**src/rtl/register_manager.sv**
```systemverilog
// register_manager: architectural integer register file with write-back commit,
// a per-register scoreboard of pending writes, two bypassed combinational read
// ports and a RAW/WAW hazard handshake for the issue stage. x0 reads as zero,
// is never written and is never reserved.
module register_manager #(
  parameter int xlen = 32,
  parameter int NREG = 32
) (
  input  logic            clk,
  input  logic            rst_n,
  input  logic [xlen-1:0] result,
  input  logic [4:0]      rd,
  input  logic            result_v,
  input  logic            issue_v,
  input  logic [4:0]      issue_rs1,
  input  logic [4:0]      issue_rs2,
  input  logic [4:0]      issue_rd,
  input  logic            issue_rd_v,
  output logic            issue_ready,
  output logic [xlen-1:0] rs1_data,
  output logic [xlen-1:0] rs2_data,
  output logic [NREG-1:0] busy_mask,
  output logic            wb_unexpected
);

  logic [xlen-1:0] regs [NREG];
  logic [NREG-1:0] busy;
  logic [NREG-1:0] busy_next;
  logic [NREG-1:0] commit_dec;
  logic [NREG-1:0] reserve_dec;
  logic            commit_en;
  logic            rs1_haz;
  logic            rs2_haz;
  logic            waw_haz;
  logic            issue_fire;
  logic            unexpected_now;

  // One-hot decode of a register index; x0 never decodes, so it can neither be
  // committed nor reserved.
  function automatic logic [NREG-1:0] decode(input logic [4:0] idx, input logic en);
    logic [NREG-1:0] d;
    d = '0;
    for (int r = 1; r < NREG; r++) begin
      if (en && (idx == 5'(r))) d[r] = 1'b1;
    end
    return d;
  endfunction

  // A source is hazardous only if it is reserved and not being retired by the
  // write-back arriving in this very cycle (that value is bypassed instead).
  function automatic logic src_hazard(input logic [4:0] sel,
                                      input logic [NREG-1:0] bsy,
                                      input logic [NREG-1:0] cdec);
    return bsy[sel] && !cdec[sel];
  endfunction

  // Commit decode is shared by bypass, hazard masking and scoreboard clear.
  always_comb begin
    commit_en  = result_v && (rd != 5'd0);
    commit_dec = decode(rd, result_v);
  end

  // Read port 1: x0 is zero, in-flight write-back wins over the stored value.
  always_comb begin
    rs1_data = regs[issue_rs1];
    if (issue_rs1 == 5'd0)
      rs1_data = '0;
    else if (result_v && (rd == issue_rs1))
      rs1_data = result;
  end

  // Read port 2: same priority as port 1.
  always_comb begin
    rs2_data = regs[issue_rs2];
    if (issue_rs2 == 5'd0)
      rs2_data = '0;
    else if (result_v && (rd == issue_rs2))
      rs2_data = result;
  end

  // Hazard detection; deliberately independent of issue_v so the issue stage
  // can look at issue_ready before deciding to present an instruction.
  always_comb begin
    rs1_haz     = src_hazard(issue_rs1, busy, commit_dec);
    rs2_haz     = src_hazard(issue_rs2, busy, commit_dec);
    waw_haz     = issue_rd_v && src_hazard(issue_rd, busy, commit_dec);
    issue_ready = !(rs1_haz || rs2_haz || waw_haz);
    issue_fire  = issue_v && issue_ready && issue_rd_v;
  end

  // Next scoreboard: a reservation in the same cycle as a commit to the same
  // register wins, because the new writer is still outstanding.
  always_comb begin
    reserve_dec    = decode(issue_rd, issue_fire);
    busy_next      = (busy & ~commit_dec) | reserve_dec;
    busy_next[0]   = 1'b0;
    unexpected_now = commit_en && !busy[rd];
  end

  // Scoreboard register; reset discards every outstanding reservation.
  always_ff @(posedge clk or negedge rst_n) begin
    if (!rst_n)
      busy <= '0;
    else
      busy <= busy_next;
  end

  // Sticky flag for write-backs that had no matching reservation.
  always_ff @(posedge clk or negedge rst_n) begin
    if (!rst_n)
      wb_unexpected <= 1'b0;
    else if (unexpected_now)
      wb_unexpected <= 1'b1;
  end

  // Register file commit; an unexpected write-back is still committed.
  always_ff @(posedge clk or negedge rst_n) begin
    if (!rst_n) begin
      for (int i = 0; i < NREG; i++) regs[i] <= '0;
    end else if (commit_en) begin
      regs[rd] <= result;
    end
  end

  assign busy_mask = busy;

endmodule
```
**config.mk**
```make
export PLATFORM = asap7
export DESIGN_NAME = register_manager
export DESIGN_NICKNAME = d
export VERILOG_FILES = /design/src/rtl/register_manager.sv
export SDC_FILE = /design/constraint.sdc
export NUM_CORES = 2
export LEC_CHECK = 0
export ABC_AREA = 1
export CELL_PAD_IN_SITES_DETAIL_PLACEMENT = 0
export CELL_PAD_IN_SITES_GLOBAL_PLACEMENT = 2
export CORE_MARGIN = 1.5
export CORE_UTILIZATION = 45
export CORNER = TC
export DETAILED_ROUTE_END_ITERATION = 10
export DONT_BUFFER_PORTS = 1
export GPL_ROUTABILITY_DRIVEN = 0
export PLACE_DENSITY = 0.9
export SETUP_SLACK_MARGIN = 2.0
export SLEW_MARGIN = 0
export SYNTH_ARGS = -nofsm -noshare
export SYNTH_HDL_FRONTEND = slang
export SYNTH_SLANG_ARGS = --single-unit
```
**constraint.sdc**
```tcl
# times in ps, capacitances in fF
create_clock -name clk -period 480 [get_ports clk]
set_input_delay 48 -clock clk [delete_from_list [all_inputs] [get_ports clk]]
set_output_delay 48 -clock clk [all_outputs]
set_load 2 [all_outputs]
```
==> results_dict.tcl <==
set metrics [dict create \
    yosys_warnings 1 \
    hp-class "in -> async" \
    clock_latency_ps 105 \
    critPathCaptureType "primary output" \
    synth-simple-area-share_pct 14.3 \
    numPortBuffers 0 \
    p_leak_nw 718 \
    drv_slew 324 \
    grt_pass1_wl_um 46000 \
    p_switching_mw 2.63 \
    hold_violations 0 \
    rows 170 \
    syn_area_um2 955 \
    ys_types 39 \
    p_comb_share_pct 28.7 \
    final_nets 8080 \
    fmax_ghz 1.76 \
    cp_common_cell "OA21x2" \
    rsz0062_at_grt "true" \
    final_area_um2 1050 \
    cts.path.max_buffers 3 \
    tightest_slew_ps 585 \
    cts_tree "done" \
    skew_ps 5.65 \
    timing.final.crit_share_pct 119 \
    cp_cell_sequence "NOR2x2, INVx5, BUFx12f, OA21x2, OA21x2, AO221x1, AO21x1, AND3x1, NOR2x1" \
    core_area_um2 2110 \
    setup_viol 87 \
    wl_per_cell_um 4.05 \
    netSwitchingFraction_pct 31.4 \
    crit_path_max_fanout 131 \
    diodes 0 \
    dpl-instance-area_um2 995 \
    drt_iter0_drc 2525 \
    ir_drop_mv 4.66 \
    finalCriticalPeriod_ps 569 \
    dieHeight_um 49.1 \
    cts_sinks 1024 \
    synth_compound_area_share_pct 37.0 \
    synth_comb_area_leader "compound AO/OA/AOI/OAI gates" \
    areaGrowthSynthToFinish_pct 10.2 \
    worst_slack_ps -88.9 \
    p_seq_share_pct 42.1 \
    slowest_delay_ps 69 \
    instances_no_fill 8498 \
    required_ps 432 \
    slew_headroom_pct -82.9 \
    fillers 10700 \
    grt_max_degree 201 \
    synth_fa_ha_area_share_pct 0 \
    arrival_ps 521 \
    synth_xor_area_share_pct 0.168 \
    drt-total-wl_um 34400 \
    viasPerCell 9.41 \
    clockPowerShare_pct 29.2 \
    power_density_nw_per_um2 7970 \
    initial_core_util_pct 45.2 \
    postSynth.asyncResetShare_pct 100 \
    ant_nets 0 \
    drive_gt1_share_pct 19.4 \
    grt-ovfl-total 0 \
    power.internal_mw 5.75 \
    wl_m4_um 6020 \
    hpwlAfterDp_um 18600 \
    ys.flop_type "DFFASRHQNx1" \
    crit_path_start_kind "input port" \
    fp.dieArea_um2 2410 \
    cap_violations 0 \
    post-place-cells 8212 \
    violations "max-slew violations, negative setup slack" \
    grt_pass1_vias 65500 \
    outcome "complete, but fails checks" \
    path_class "in -> out" \
    m3_length_um 16600 \
    cts-root-buf "BUFx16f" \
    wl_m2_um 10900 \
    htreeDepth 2 \
    cts_buffers 58 \
    dr.pass1.iters 6 \
    slowest_stage "NOR2x2" \
    synth-seq-cells 1024 \
    synthCells 7215 \
    pin_count 155 \
    die_x_um 49.1 \
    seq_area_frac_synth_pct 40.7 \
    postSynthAreaPerCell_um2 0.132 \
    globalRouteTotalUtil_pct 15.9 \
    path_clk_slew_ps 21 \
    vias 79900 \
    route.detailed.drc 0 \
]
-- flip-flops by register name, indices dropped and copies added, names as in the netlist --
name	flops
busy_mask	31
regs	992
wb_unexpected	1
-- final cells by class --
cell class                 count  area (um2)  share of cell area, %
multi-input combinational   5030         492                   46.8
clock buffer                 100        32.4                   3.08
tap                          426        12.4                   1.18
sequential                  1024         388                   36.9
inverter                     410        19.4                   1.84
timing repair buffer         474        61.7                   5.86
tie                         1025        44.8                   4.26
clock inverter                 9       0.991                 0.0942
-- critical path, delay by kind of cell --
kind | cells | cell delay (ps)
and+or+nand+nor | 3 | 127
buffers and inverters | 2 | 66
AOI/OAI and AO/OA | 4 | 114
-- cells in the mapped netlist, types with 10 or more instances --
master	count	area [um2]
AO21x1	1941	170
DFFASRHQNx1	1024	388
NOR2x1	949	83.0
BUFx2	724	52.8
OA21x2	693	70.7
INVx1	397	17.4
NAND2x1	322	28.2
AOI21x1	209	24.4
OA211x2	173	20.2
OAI21x1	156	18.2
AO221x1	146	21.3
OR3x1	143	12.5
AOI221x1	51	10.4
AO22x1	44	5.77
AO32x1	35	4.08
AND3x1	24	2.10
AOI22x1	24	3.50
AND2x2	21	1.84
OA22x2	20	2.92
NAND3x1	13	2.08
NAND2x2	12	1.75
NOR2x2	12	1.75
BUFx3	10	0.875
XNOR2x2	10	1.60
-- power groups by stage --
stage | clock network [mW] | logic, mW | registers, mW
after floorplan | 0 | 2.00 | 3.49
after global placement | 0 | 2.22 | 3.57
after detailed placement | 0 | 2.24 | 3.57
after CTS | 2.44 | 2.32 | 3.52
after global routing | 2.51 | 2.49 | 3.56
final | 2.45 | 2.41 | 3.53
-- per-stage QoR --
| stage | total power, mW | hold WS (ps) | worst slack (ps) | setup TNS (ps) | utilization, % |
|---|---|---|---|---|---|
| final | 8.39 | 13.6 | -88.9 | -3131 | 49.8 |
| after global routing | 8.57 | 8.17 | -81.6 | -2274 | 49.8 |
| after CTS | 8.28 | 0.222 | 3.30 | 0 | 49.2 |
| after detailed placement | 5.80 | 28.4 | -34.3 | -1551 | 47.1 |
| after global placement | 5.78 | 28.5 | -35.3 | -1396 | 47.1 |
| after floorplan | 5.50 | 26.8 | 104 | 0 | - |
-- metal layers --
| layer | track usage (%) | vias to the layer above | share of wire [%] |
|---|---|---|---|
| M1 | - | 25600 | - |
| M6 | 0.0203 | 6 | 0.047 |
| M4 | 5.58 | 641 | 17 |
| M2 | 37.3 | 45500 | 32 |
| M7 | 0.0592 | - | 0.038 |
| M5 | 2.29 | 23 | 2.4 |
| M3 | 32.8 | 8182 | 48 |
-- repair_timing --
| item | CTS | global route |
|---|---|---|
| pin swaps | 2 | 29 |
| hold buffers | 118 | 0 |
| endpoints found under the setup margin | 54 | 65 |
| gates cloned | 3 | 22 |
| gates resized for setup | 12 | 92 |
| endpoints found under the hold margin | 1081 | 0 |
| setup buffers | 3 | 28 |
-- path summary, 6_finish.rpt --
check                         startpoint       endpoint  slack (ps)  cells after the start
max                         issue_rs2[1]   rs2_data[11]         -89                      9
min                                rst_n      regs[577]          14                      5
max reg2reg                busy_mask[25]  busy_mask[20]          71                     15
min reg2reg                    regs[501]      regs[501]          73                      2
max in group asynchronous          rst_n      regs[185]          37                     10
min in group clk              result[28]      regs[316]          15                      2
-- cells by family after synthesis --
| logic type | after synthesis |
|---|---|
| flops | 1024 |
| compound gates | 3506 |
| other cells | 2 |
| simple gates | 1514 |
| xor+xnor | 10 |
| buf+inv | 1159 |
-- layout by cell type (no fill, tap or decap), types with 23 or more instances in the layout --
cell type and count:
OAI21x1 156, BUFx12f 27, OR3x1 143, DFFASRHQNx1 1024
AOI21x1 209, INVx1 383, NOR2x1 945, AOI22x1 24
AO22x1 44, AO21x1 1940, TIEHIx1 1024, BUFx3 159
NAND2x1 321, BUFx24 73, OA21x2 693, AO32x1 35
AO221x1 146, BUFx10 28, BUFx2 127, AOI221x1 51
OA211x2 173, BUFx6f 110, AND3x1 23
Power figures use the tool's default switching activity.
